## src/rtl/uart_cmd_parser.sv

```systemverilog
// Turns the UART receiver byte stream into SYNC/CMD/LEN/payload/XOR-checksum packets.
// Writes payload bytes to an external buffer and reports each packet as good or aborted.
module uart_cmd_parser #(
  parameter logic [7:0] SYNC_BYTE      = 8'hA5,
  parameter int         MAX_LEN        = 16,
  parameter int         TIMEOUT_CYCLES = 100000,
  localparam int        AW             = (MAX_LEN > 1) ? $clog2(MAX_LEN) : 1,
  localparam int        TW             = $clog2(TIMEOUT_CYCLES + 1)
) (
  input  logic          clk,
  input  logic          reset,
  input  logic [7:0]    rx_data,
  input  logic          rx_valid,
  input  logic          rx_frame_error,
  output logic          pay_we,
  output logic [AW-1:0] pay_addr,
  output logic [7:0]    pay_wdata,
  output logic [7:0]    cmd_out,
  output logic [7:0]    len_out,
  output logic          pkt_valid,
  output logic          pkt_error,
  output logic [1:0]    err_code,
  output logic          busy
);

  typedef enum logic [2:0] {
    ST_HUNT,
    ST_CMD,
    ST_LEN,
    ST_PAYLOAD,
    ST_CSUM
  } state_t;

  localparam logic [8:0]    MAX_LEN_W = 9'(MAX_LEN);
  localparam logic [TW-1:0] TMO_LIMIT = TW'(TIMEOUT_CYCLES);

  localparam logic [1:0] ERR_CSUM    = 2'd0;
  localparam logic [1:0] ERR_LENGTH  = 2'd1;
  localparam logic [1:0] ERR_FRAME   = 2'd2;
  localparam logic [1:0] ERR_TIMEOUT = 2'd3;

  state_t        state_q, state_d;
  logic [7:0]    csum_q, csum_d;
  logic [AW-1:0] idx_q, idx_d;
  logic [7:0]    cmd_sh_q, cmd_sh_d;
  logic [7:0]    len_sh_q, len_sh_d;
  logic [TW-1:0] tmo_q, tmo_d;
  logic          pay_we_q, pay_we_d;
  logic [AW-1:0] pay_addr_q, pay_addr_d;
  logic [7:0]    pay_wdata_q, pay_wdata_d;
  logic [7:0]    cmd_out_q, cmd_out_d;
  logic [7:0]    len_out_q, len_out_d;
  logic          pkt_valid_q, pkt_valid_d;
  logic          pkt_error_q, pkt_error_d;
  logic [1:0]    err_code_q, err_code_d;

  always_ff @(posedge clk or posedge reset) begin
    if (reset) begin
      state_q     <= ST_HUNT;
      csum_q      <= '0;
      idx_q       <= '0;
      cmd_sh_q    <= '0;
      len_sh_q    <= '0;
      tmo_q       <= '0;
      pay_we_q    <= 1'b0;
      pay_addr_q  <= '0;
      pay_wdata_q <= '0;
      cmd_out_q   <= '0;
      len_out_q   <= '0;
      pkt_valid_q <= 1'b0;
      pkt_error_q <= 1'b0;
      err_code_q  <= '0;
    end else begin
      state_q     <= state_d;
      csum_q      <= csum_d;
      idx_q       <= idx_d;
      cmd_sh_q    <= cmd_sh_d;
      len_sh_q    <= len_sh_d;
      tmo_q       <= tmo_d;
      pay_we_q    <= pay_we_d;
      pay_addr_q  <= pay_addr_d;
      pay_wdata_q <= pay_wdata_d;
      cmd_out_q   <= cmd_out_d;
      len_out_q   <= len_out_d;
      pkt_valid_q <= pkt_valid_d;
      pkt_error_q <= pkt_error_d;
      err_code_q  <= err_code_d;
    end
  end

  always_comb begin
    state_d     = state_q;
    csum_d      = csum_q;
    idx_d       = idx_q;
    cmd_sh_d    = cmd_sh_q;
    len_sh_d    = len_sh_q;
    pay_we_d    = 1'b0;
    pay_addr_d  = pay_addr_q;
    pay_wdata_d = pay_wdata_q;
    cmd_out_d   = cmd_out_q;
    len_out_d   = len_out_q;
    pkt_valid_d = 1'b0;
    pkt_error_d = 1'b0;
    err_code_d  = err_code_q;

    if (state_q == ST_HUNT || rx_valid) begin
      tmo_d = '0;
    end else begin
      tmo_d = tmo_q + TW'(1);
    end

    // Frame error beats a same-cycle byte; a byte beats the timeout deadline.
    if (state_q != ST_HUNT && rx_frame_error) begin
      state_d     = ST_HUNT;
      idx_d       = '0;
      pkt_error_d = 1'b1;
      err_code_d  = ERR_FRAME;
    end else if (rx_valid) begin
      unique case (state_q)
        ST_HUNT: begin
          if (rx_data == SYNC_BYTE) begin
            state_d = ST_CMD;
          end
        end
        ST_CMD: begin
          cmd_sh_d = rx_data;
          csum_d   = rx_data;
          state_d  = ST_LEN;
        end
        ST_LEN: begin
          len_sh_d = rx_data;
          csum_d   = csum_q ^ rx_data;
          if ({1'b0, rx_data} > MAX_LEN_W) begin
            state_d     = ST_HUNT;
            idx_d       = '0;
            pkt_error_d = 1'b1;
            err_code_d  = ERR_LENGTH;
          end else if (rx_data == 8'd0) begin
            state_d = ST_CSUM;
          end else begin
            state_d = ST_PAYLOAD;
          end
        end
        ST_PAYLOAD: begin
          pay_we_d    = 1'b1;
          pay_wdata_d = rx_data;
          pay_addr_d  = idx_q;
          csum_d      = csum_q ^ rx_data;
          if (8'(idx_q) == len_sh_q - 8'd1) begin
            state_d = ST_CSUM;
          end else begin
            idx_d = idx_q + AW'(1);
          end
        end
        ST_CSUM: begin
          state_d = ST_HUNT;
          idx_d   = '0;
          if (rx_data == csum_q) begin
            pkt_valid_d = 1'b1;
            cmd_out_d   = cmd_sh_q;
            len_out_d   = len_sh_q;
          end else begin
            pkt_error_d = 1'b1;
            err_code_d  = ERR_CSUM;
          end
        end
        default: begin
          state_d = ST_HUNT;
          idx_d   = '0;
        end
      endcase
    end else if (state_q != ST_HUNT && tmo_q == TMO_LIMIT) begin
      state_d     = ST_HUNT;
      idx_d       = '0;
      pkt_error_d = 1'b1;
      err_code_d  = ERR_TIMEOUT;
    end
  end

  assign pay_we    = pay_we_q;
  assign pay_addr  = pay_addr_q;
  assign pay_wdata = pay_wdata_q;
  assign cmd_out   = cmd_out_q;
  assign len_out   = len_out_q;
  assign pkt_valid = pkt_valid_q;
  assign pkt_error = pkt_error_q;
  assign err_code  = err_code_q;
  assign busy      = (state_q != ST_HUNT);

endmodule

```

## config.mk

```make
export PLATFORM = ihp-sg13g2
export DESIGN_NAME = uart_cmd_parser
export DESIGN_NICKNAME = d
export VERILOG_FILES = /design/src/rtl/uart_cmd_parser.sv
export SDC_FILE = /design/constraint.sdc
export NUM_CORES = 1
export LEC_CHECK = 0
export ABC_AREA = 1
export BUFFER_PORTS_ARGS = -buffer_cell sg13g2_buf_4
export CORE_MARGIN = 20
export CORE_UTILIZATION = 63
export CTS_BUF_LIST = sg13g2_buf_8
export DETAILED_ROUTE_END_ITERATION = 6
export HOLD_SLACK_MARGIN = 0.03
export PLACE_DENSITY = 0.88
export SETUP_SLACK_MARGIN = 0.2
export SYNTH_ARGS = -nofsm -noshare
export SYNTH_HDL_FRONTEND = slang
export SYNTH_SLANG_ARGS = --single-unit
export TNS_END_PERCENT = 50
```

## constraint.sdc

```tcl
create_clock -name clk -period 5 [get_ports clk]
set_input_delay 0 -clock clk [delete_from_list [all_inputs] [get_ports clk]]
set_output_delay 0 -clock clk [all_outputs]
set_load 0.02 [all_outputs]
```

==> summary.md, run 1 <==
| Metric | Value |
|---|---|
| Synth Warn # | `1` |
| Clk_skew | `around 8.5 ps` |
| Die Wd | `143.3 µm` |
| CTS root buffer | `buf_8` |
| H-tree Lvls | `4` |
| Hold endpoint | `len_sh_q[6]` |
| RSZ-0062 raised after global routing | `no` |
| Number of routed nets with antenna violations | `0` |
| Remaining global-route overflow | `0` |
| Tcrit/Tclk final | `a little over a third` |
| Routed vias | `3055` |
| CTS max path bufs | `2` |
| Vias in the first global route | `2947` |
| N_diodes | `0` |
| Max FO, Critical Path | `6` |
| Metal3 routed wirelength | `4675 µm` |
| Initial antenna violation count | `0` |
| Metal4 WL | `between 700 and 800 µm` |
| Pins over their fanout limit | `1` |
| Post-CTS setup buffers | `0` |
| Worst skew pair latency | `between 200 and 250 ps` |
| Post-Syn Area | `6719 µm²` |
| Hold Path Class | `in2reg` |
| Crit Path Category | `reg2reg` |
| Max VDD drop | `~2.4 mV` |
| Routed WL | `approximately 12000 µm` |
| Gp weighted congestion | `0.4840` |
| P&R area growth vs syn | `20.42%` |
| Cells after Synth | `around 400` |
| Fmax | `about 0.57 GHz` |
| Final setup violation count | `0` |
| Initial core utilization | `between 60% and 70%` |
| Routed WL per cell | `roughly 24 µm` |
| CTS sink count | `about 80` |
| Status | `finished with violations` |
| Drt drc | `0` |
| Post-Syn Nets | `roughly 410` |
| PwrDens | `253.7 nW/µm²` |
| Initial drt markers | `250` |
| Max-slew headroom | `87.13%` |
| Worst min-delay path startpoint | `rx_data[6]` |
| Setup TNS | `0 ps` |
| # port buffers | `45` |
| Detail Placement HPWL | `between 8000 and 9000 µm` |
| Measured slew at the worst slew-check pin | `322.7 ps` |
| Slew Limit Fails | `0` |
| Most common cell after layout, fill and taps aside | `dfrbpq_1` |
| CTS tree | `built` |
| Syn_area_per_cell | `~17 µm²` |
| DRT Pass-1 Iters | `4` |
| TAP cells | `0` |
| WHS Path Cells | `3` |
| Most frequent cells in the layout | `dfrbpq_1 (81), nor2_1 (63), inv_1 (62)` |
| Netlist cell types | `23` |
| Reg2reg path depth | `12` |
| Metal2 Wirelength | `about 6400 µm` |
| Final Critical Period | `around 1800 ps` |
| Ratio of cells with drive above 1 in the final layout | `~14%` |
| Seq cells post-synth | `81` |
| Final Util | `between 80% and 90%` |
| Full die area | `~21000 µm²` |
| Reg2reg start | `state_q[1]` |
| Chip Height | `~140 µm` |
| Worst path required time | `5100 ps` |
| MaxCap Viol Count | `0` |
| Tot GR Track Use | `8.277%` |
| DR vias/cell | `~6.1` |
| Final hold violations | `0` |
| Sequential area share after synthesis | `59.06%` |
| Nets | `~500` |
| Startpoint type of the worst setup path | `flip-flop` |
| IO Pins | `46` |
| Leak | `190.1 nW` |
| Core ar. | `between 10000 and 15000 µm²` |
| Worst setup EP type | `flip-flop` |
| Global-route wire length before repair | `between 15000 and 20000 µm` |
| Clock slew at reported path FFs | `~30 ps` |
| Largest net degree at the start of global routing | `17` |
| Arrival time worst endpoint | `~1900 ps` |
| Reg-to-Reg End | `idx_q[3]` |
| Violated checks | `fanout limit` |
| TritonCTS Buffers | `17` |
| Site Rows | `26` |
| R2r setup slk | `roughly 3200 ps` |
==> worst max-delay path, stage by stage, from the launching register on <==
cell      delay, ps
dfrbpq_1        220
nor2_1           60
inv_1            60
nor2_1           70
o21ai_1         280
inv_1           190
nand3_1         110
nand2_1         110
a21oi_1         150
nand2_1         170
inv_1           100
nand2_1          70
o21ai_1          40
==> stage by stage <==
step / setup slack (ps) / cells / cell area [µm²] / hold slack (ps) / power [mW]
floorplan: 3388 / 396 / 6719 / 136.0 / 1.446
global placement: 3475 / 458 / 7493 / 233.0 / 1.598
finish: 3234 / 497 / 8090 / 57.99 / 2.053
detailed placement: 3295 / 458 / 7493 / 224.3 / 1.620
global route: 3062 / 497 / 8090 / 40.28 / 2.134
CTS: 3282 / 497 / 8090 / 36.49 / 2.059
==> worst max-delay path by stage <==
stage	from	endpoint
final	state_q[1]	idx_q[3]
after global routing	state_q[1]	idx_q[3]
after CTS	state_q[1]	idx_q[3]
after detailed placement	state_q[1]	idx_q[3]
after global placement	state_q[1]	idx_q[3]
after floorplan	reset	cmd_out[0]
==> logic make-up (layout without fill, tap and decap cells) <==
kind of cell           after synthesis  count (layout)  share of synthesized area (%)
AO/OA/AOI/OAI                       69              69                          9.370
AND/OR/NAND/NOR                    159             159                          19.47
buffers and inverters               59             160                          5.185
multiplexers                        16              16                          4.321
flip-flops                          81              81                          59.06
XOR/XNOR                            12              12                          2.593
==> layer usage <==
metal / GRT usage [%] / part of all wire (%) / vias up
Metal1: - / - / 1548
Metal2: 22.23 / 54 / 1384
Metal3: 11.85 / 39 / 123
Metal4: 0.3228 / 6.5 / 0
Metal5: 0 / 0 / -
==> sequential cells by signal, summed over array words and instances, names as in the netlist, 2 cells and up <==
register / cells
cmd_out: 8
cmd_sh_q: 8
csum_q: 8
err_code: 2
idx_q: 4
len_out: 8
len_sh_q: 8
pay_addr: 4
pay_wdata: 8
state_q: 3
tmo_q: 17
==> Yosys cell counts, drive strengths merged <==
library cell	instances	area share, %
nor2	63	6.8
nand3	5	0.68
nand4	6	0.97
buf	10	1.1
xor2	5	1.1
nor4	5	0.81
a22oi	2	0.32
inv	49	4.1
dfrbpq	81	59
nor2b	5	0.73
nand2b	3	0.41
nor3	26	3.9
o21ai	29	3.9
nand2	46	5.1
xnor2	7	1.5
mux2	16	4.3
a21oi	38	5.1
==> report_power, final <==
group          switching, mW  total (mW)  internal (mW)
sequential            0.0729        1.18           1.11
combinational          0.253       0.441          0.188
clock                  0.172       0.428          0.256
==> layout make-up <==
cell class	count	area, µm²
clock inverters	15	81.65
inverters	49	274.0
repair buffers	79	963.4
clock buffers	17	401.0
flip-flops and latches	81	3968
fillers	364	2005
multi-input cells	256	2402
==> what timing repair did <==
item / 4_1_cts / 5_1_grt
hold buffers: 7 / 0
endpoints found under the hold margin: 7 / 0
gates resized for setup: 0 / 0
(Power assumes the default switching activity.)
==> run 2: changes to the inputs <==
--- a/config.mk
+++ b/config.mk
@@ -5,14 +5,14 @@
 export SDC_FILE = /design/constraint.sdc
 export NUM_CORES = 1
 export LEC_CHECK = 0
-export ABC_AREA = 1
+export ABC_AREA = 0
 export BUFFER_PORTS_ARGS = -buffer_cell sg13g2_buf_4
 export CORE_MARGIN = 20
-export CORE_UTILIZATION = 63
+export CORE_UTILIZATION = 53
 export CTS_BUF_LIST = sg13g2_buf_8
 export DETAILED_ROUTE_END_ITERATION = 6
 export HOLD_SLACK_MARGIN = 0.03
-export PLACE_DENSITY = 0.88
+export PLACE_DENSITY = 0.79
 export SETUP_SLACK_MARGIN = 0.2
 export SYNTH_ARGS = -nofsm -noshare
 export SYNTH_HDL_FRONTEND = slang
==> constraint.sdc (replaced) <==
create_clock -name clk -period 1.6 [get_ports clk]
set_input_delay 0 -clock clk [delete_from_list [all_inputs] [get_ports clk]]
set_output_delay 0 -clock clk [all_outputs]
set_load 0.02 [all_outputs]
==> run 2 against run 1 <==
Compared with the run above:
- the flow still finishes with violations (fanout limit)
- largest power group unchanged
- sequential power grew to 3.2 times the previous value
- critical endpoint is now state_q[2]
- setup slack worse by 3000 ps
- worst hold slack better by 21 ps
==> summary.md, run 2 <==
| Metric | Value |
|---|---|
| H-tree Lvls | `4` |
| FF/Latch Area | `roughly 4000 µm²` |
| Slowest CP cell | `nand4_1` |
| Biggest register | `tmo_q` |
| Hold Path Class | `in2reg` |
| GR peak layer | `Metal2` |
| PwrDens | `765.0 nW/µm²` |
| Initial antenna violation count | `0` |
| Drt drc | `0` |
| Leak | `about 320 nW` |
| Initial drt markers | `roughly 190` |
| Startpoint type of the worst setup path | `flip-flop` |
| Final hold violations | `0` |
| Remaining global-route overflow | `0` |
| P&R area growth vs syn | `19.40%` |
| Finished Layout Cells | `between 400 and 500` |
| Worst stage delay on the critical path | `230 ps` |
| Global-route wire length before repair | `roughly 19000 µm` |
| Post-Syn Nets | `roughly 360` |
| Cells after Synth | `between 300 and 400` |
| Pins over their fanout limit | `1` |
| Cell family with most CP delay | `simple AND/OR/NAND/NOR gates` |
| FILL cells | `roughly 550` |
| Critical-path cell list | `inv_1 -> nor4_2 -> nand4_1 -> buf_1 -> a21oi_1 -> nand2b_1 -> a22oi_1` |
| Metal3 usage in global routing | `10.41%` |
| Fmax | `around 0.73 GHz` |
| Ys flop type | `dfrbpq_1` |
| Reg2reg path depth | `7` |
| Worst skew pair latency | `230 ps` |
| CP bufs+invs | `2` |
| Max VDD drop | `9.284 mV` |
| Arrival time worst endpoint | `1450 ps` |
| DR vias/cell | `between 6 and 7` |
| Crit path to | `state_q[2]` |
| Max FO, Critical Path | `4` |
| CTS tree | `built` |
| Detail Placement HPWL | `around 8500 µm` |
| Netlist cell types | `34` |
| Initial core utilization | `56.08%` |
| Area after DPL | `7695 µm²` |
| Slew Limit Fails | `0` |
| Routed WL | `between 10000 and 15000 µm` |
| DRT Pass-1 Iters | `4` |
| Stages on the worst setup path | `7` |
| Final Cell Area | `roughly 8400 µm²` |
| Placed Cells | `about 400` |
| Status | `finished with violations` |
| MaxCap Viol Count | `0` |
| Footprint of the multi-input gates | `approximately 2800 µm²` |
| Post-synth top area cell | `dfrbpq_1` |
| Most frequent cells in the layout | `dfrbpq_1 (76), buf_4 (47), mux2_1 (40)` |
| GR Layer Usage Metal2 | `a little under a fifth` |
| Ratio of cells with drive above 1 in the final layout | `between 20% and 30%` |
| Setup crit start | `tmo_q[5]` |
| TAP cells | `0` |
| Syn_area_per_cell | `20.56 µm²` |
| Most common cell after layout, fill and taps aside | `dfrbpq_1` |
| Hold slack | `slightly below 80 ps` |
| Seq cells post-synth | `slightly above 80` |
| Chip Height | `around 160 µm` |
| Measured slew at the worst slew-check pin | `277.9 ps` |
| Vias in the first global route | `between 2k and 3k` |
| Clock slew at reported path FFs | `around 30 ps` |
| Tot GR Track Use | `roughly 7%` |
| Routing usage on Metal4 | `0%` |
| Synth Warn # | `1` |
| Site Rows | `29` |
| Clk_skew | `approximately 8.8 ps` |
| Nets | `around 450` |
| # port buffers | `45` |
| Most numerous cell in the Yosys netlist | `dfrbpq_1` |
| TritonCTS Buffers | `17` |
| Final Util | `66.96%` |
| Violated checks | `fanout limit` |
| Max FFs per register | `17` |
| IO Pins | `46` |
| Reg2reg start | `tmo_q[5]` |
| Final setup violation count | `0` |
| Sequential area share after synthesis | `~56%` |
| Worst path required time | `~1700 ps` |
| Share of the synthesized area in the top cell type | `between 50% and 60%` |
| Largest net degree at the start of global routing | `17` |
| Ranking of synthesized cells by area | `dfrbpq_1 (56%), mux2_1 (10%), xor2_1 (3.3%)` |
| Core ar. | `12580 µm²` |
| R2r setup slk | `between 200 and 250 ps` |
| Final Critical Period | `1361 ps` |
| Gp weighted congestion | `0.4917` |
| Routed vias | `between 2k and 3k` |
| Setup TNS | `0 ps` |
| Full die area | `~24000 µm²` |
| Max-slew headroom | `88.92%` |
| Number of routed nets with antenna violations | `0` |
| Top post-synthesis cells by count | `dfrbpq_1 (81), mux2_1 (40), nand2_1 (24), nor2_1 (24), o21ai_1 (18)` |
| Tcrit/Tclk final | `85.07%` |
| Reg-to-Reg End | `state_q[2]` |
| CTS max path bufs | `2` |
| Crit Path Category | `reg2reg` |
| CTS sink count | `just over 80` |
| CTS root buffer | `buf_8` |
| Post-Syn Area | `7053 µm²` |
| N_diodes | `0` |
| RSZ-0062 raised after global routing | `no` |
| Worst setup EP type | `flip-flop` |
| Routed WL per cell | `around 26 µm` |
| Die Wd | `155.4 µm` |
run 2: cell types whose count changed after synthesis, sizes merged, moves of 8 or more:
cell    change
nand2b      +8
xor2       +11
nand2      -22
o21ai      -11
inv        -34
a21oi      -25
nor2       -38
nor3       -16
mux2       +33
run 2: worst min path at each step:
stage	start	end	slack, ps	cells after the start
2_1_floorplan	rx_data[0]	csum_q[0]	100	2
3_3_place_gp	rx_data[0]	csum_q[0]	190	3
3_5_place_dp	rx_data[4]	csum_q[4]	210	3
4_1_cts	rx_valid	tmo_q[16]	60	3
5_1_grt	rx_valid	tmo_q[13]	80	3
6_report	rx_valid	tmo_q[12]	80	3
run 2: cell type report:
class	instances	share of cell area, %
sequential	81	47.23
multi-input combinational	230	33.27
timing repair buffer	91	12.76
clock buffer	17	4.762
inverter	15	1.013
clock inverter	15	0.9696
run 2: worst min-delay path, stage by stage:
cell and delay, ps:
buf_4 80, or2_1 140, nor2_1 60
run 2: through the flow:
stage	setup slack [ps]	total power, mW
global placement	196.8	5.020
CTS	194.4	6.420
floorplan	285.0	4.636
global route	125.0	6.720
finish	238.9	6.442
detailed placement	177.5	5.061
run 2: power by group:
group	total [mW]	switching, mW	internal (mW)
sequential	3.75	0.276	3.47
combinational	1.35	0.630	0.719
clock	1.35	0.546	0.801
total	6.44	1.45	4.99
run 2: logic make-up after synthesis:
| kind of cell | synth area share (%) |
|---|---|
| compound gates | 5.169 |
| xor+xnor | 5.557 |
| buf+inv | 4.605 |
| flops | 56.27 |
| mux | 12.84 |
| simple gates | 15.57 |
run 2: timing repair:
item                       in CTS  in global routing
setup endpoints to repair       5                 29
resized for setup               1                 17
hold buffers                    5                  0
hold endpoints to repair       16                  0
pin swaps                       1                  8
setup buffers                   2                  8
run 2: layer usage:
layer   part of all wire, %  wire (µm)  vias to the layer above
Metal2                   54       6395                     1272
Metal4                  4.0        476                        0
Metal1                    -          -                     1444
Metal3                   42       4990                       61
Metal5                    0          0                        -
==> run 3: changes to the inputs <==
--- a/config.mk
+++ b/config.mk
@@ -12,7 +12,7 @@
 export CTS_BUF_LIST = sg13g2_buf_8
 export DETAILED_ROUTE_END_ITERATION = 6
 export HOLD_SLACK_MARGIN = 0.03
-export PLACE_DENSITY = 0.79
+export PLACE_DENSITY_LB_ADDON = 0.05
 export SETUP_SLACK_MARGIN = 0.2
 export SYNTH_ARGS = -nofsm -noshare
 export SYNTH_HDL_FRONTEND = slang
==> run 3 against run 2 <==
Compared with the run above:
- the run still ends with fanout limit unresolved
- design area about the same
- routed wire length is 1.1% lower
- clock power barely moved
- via count shrank 1.9%
- global-route usage shrank 0.10 points
- first-iteration DRC count is 39% lower
- largest power group unchanged
==> summary.md, run 3 (same netlist as run 2, synthesis figures left out) <==
| Metric | Value |
|---|---|
| Initial core utilization | `between 50% and 60%` |
| Worst skew pair latency | `between 200 and 250 ps` |
| Detail Placement HPWL | `8871 µm` |
| Tot GR Track Use | `between 6 and 7%` |
| PwrDens | `between 700 and 800 nW/µm²` |
| Biggest register | `tmo_q` |
| Fmax | `~0.73 GHz` |
| Global-route wire length before repair | `roughly 19000 µm` |
| Hold slack | `roughly 28 ps` |
| Slowest CP cell | `dfrbpq_1` |
| Vias in the first global route | `2863` |
| Measured slew at the worst slew-check pin | `around 250 ps` |
| GR Layer Usage Metal2 | `between 10% and 20%` |
| P&R area growth vs syn | `19.32%` |
| DR vias/cell | `between 6 and 7` |
| Status | `finished with violations` |
| Setup TNS | `0 ps` |
| Critical-path cell list | `buf_1 -> nor2_2 -> nand4_1 -> nor3_2 -> buf_2 -> mux2_2` |
| Area after DPL | `approximately 7700 µm²` |
| GR peak layer | `Metal2` |
| Final Critical Period | `approximately 1400 ps` |
| Worst setup EP type | `flip-flop` |
| Drt drc | `0` |
| Initial drt markers | `around 110` |
| Initial antenna violation count | `0` |
| Clock slew at reported path FFs | `around 30 ps` |
| Metal3 usage in global routing | `a little over a tenth` |
| Ratio of cells with drive above 1 in the final layout | `between 20 and 25%` |
| Max FO, Critical Path | `6` |
| DRT Pass-1 Iters | `4` |
| Site Rows | `29` |
| Worst stage delay on the critical path | `between 200 and 250 ps` |
| Remaining global-route overflow | `0` |
| Max-slew headroom | `around nine tenths` |
| Finished Layout Cells | `453` |
| Largest net degree at the start of global routing | `17` |
| Most common cell after layout, fill and taps aside | `dfrbpq_1` |
| Placed Cells | `just over 400` |
| CTS max path bufs | `2` |
| Gp weighted congestion | `0.4872` |
| Nets | `approximately 450` |
| RSZ-0062 raised after global routing | `yes` |
| TritonCTS Buffers | `17` |
| Full die area | `around 24000 µm²` |
| Final WS setup | `~240 ps` |
| Startpoint type of the worst setup path | `flip-flop` |
| Hold Path Class | `in2async` |
| H-tree Lvls | `4` |
| Slew Limit Fails | `0` |
| Final setup violation count | `0` |
| TAP cells | `0` |
| Pre-CTS setup slack | `~170 ps` |
| Pins over their fanout limit | `1` |
| Clk_skew | `about 3.9 ps` |
| # port buffers | `45` |
| Most frequent cells in the layout | `dfrbpq_1 (77), buf_4 (45), buf_1 (41)` |
| Routed WL per cell | `25.91 µm` |
| Crit Path Category | `reg2reg` |
| Leak | `317.8 nW` |
| Max VDD drop | `about 7.3 mV` |
| Max FFs per register | `17` |
| Routed WL | `around 12000 µm` |
| Worst path required time | `between 1500 and 2000 ps` |
| Violated checks | `fanout limit` |
| Die Wd | `155.4 µm` |
| CTS sink count | `roughly 80` |
| Routed vias | `about 2.7k` |
| Tcrit/Tclk final | `around 85%` |
| Core ar. | `between 10000 and 15000 µm²` |
| Routing usage on Metal4 | `0%` |
| MaxCap Viol Count | `0` |
| CTS root buffer | `buf_8` |
| N_diodes | `0` |
| Final hold violations | `0` |
| IO Pins | `46` |
| CTS tree | `built` |
| Number of routed nets with antenna violations | `0` |
| Final Cell Area | `8415 µm²` |
| Chip Height | `between 150 and 200 µm` |
| Arrival time worst endpoint | `1470 ps` |
## run 3: changes by cell type in the layout (fill, tap and decap cells not counted)
| cell | previous run | this run |
|---|---|---|
| a21oi_1 | 12 | 11 |
| a21oi_2 | 1 | 2 |
| nor4_2 | 5 | 4 |
| buf_4 | 47 | 45 |
| buf_2 | 6 | 4 |
| dfrbpq_1 | 76 | 77 |
| dfrbpq_2 | 5 | 4 |
| buf_1 | 32 | 41 |
| nor4_1 | 5 | 6 |
| dlygate4sd3_1 | 5 | 4 |
## run 3: timing repair
action                     4_1_cts  5_1_grt
hold endpoints to repair        15        0
gates resized for setup          1       13
setup endpoints to repair        7       44
hold buffers                     4        0
pin swaps                        0       11
setup buffers                    1       11
## run 3: cell type report
type                       instances  area, µm²
clock buffer                      17      401.0
inverter                          15      85.28
multi-input combinational        230       2796
clock inverter                    15      81.65
sequential                        81       3975
fill                             585       4160
timing repair buffer              95       1076
## run 3: per-layer routing
metal	routed length, µm	vias to the layer above
Metal5	0	-
Metal4	148	0
Metal1	-	1456
Metal2	6581	1237
Metal3	5007	31
## run 3: stage by stage
step	power, mW	util (%)
2_1_floorplan	4.636	-
5_1_grt	6.690	66.92
6_report	6.418	66.92
4_1_cts	6.415	65.76
3_5_place_dp	5.064	61.33
3_3_place_gp	5.042	61.33
## run 3: report_power, final
part | total (mW) | internal [mW] | switching (mW)
clock | 1.34 | 0.801 | 0.536
combinational | 1.34 | 0.725 | 0.619
sequential | 3.74 | 3.47 | 0.270
## run 3: path summary, 6_finish.rpt
path,from,endpoint,slack [ps],depth (start not counted)
min,reset,csum_q[6],30,2
max reg2reg,state_q[1],cmd_out[5],240,6
max,state_q[1],cmd_out[5],240,6
min in group clk,rx_data[6],pkt_valid,90,4
min reg2reg,pay_wdata[4],pay_wdata[4],280,2
max in group asynchronous,reset,tmo_q[15],1020,4
## run 3: critical path: cells and delay by family, from the launching register on
family,cells,cell delay (ps)
buf+inv,2,310
flops,1,220
mux,1,200
simple gates,3,510
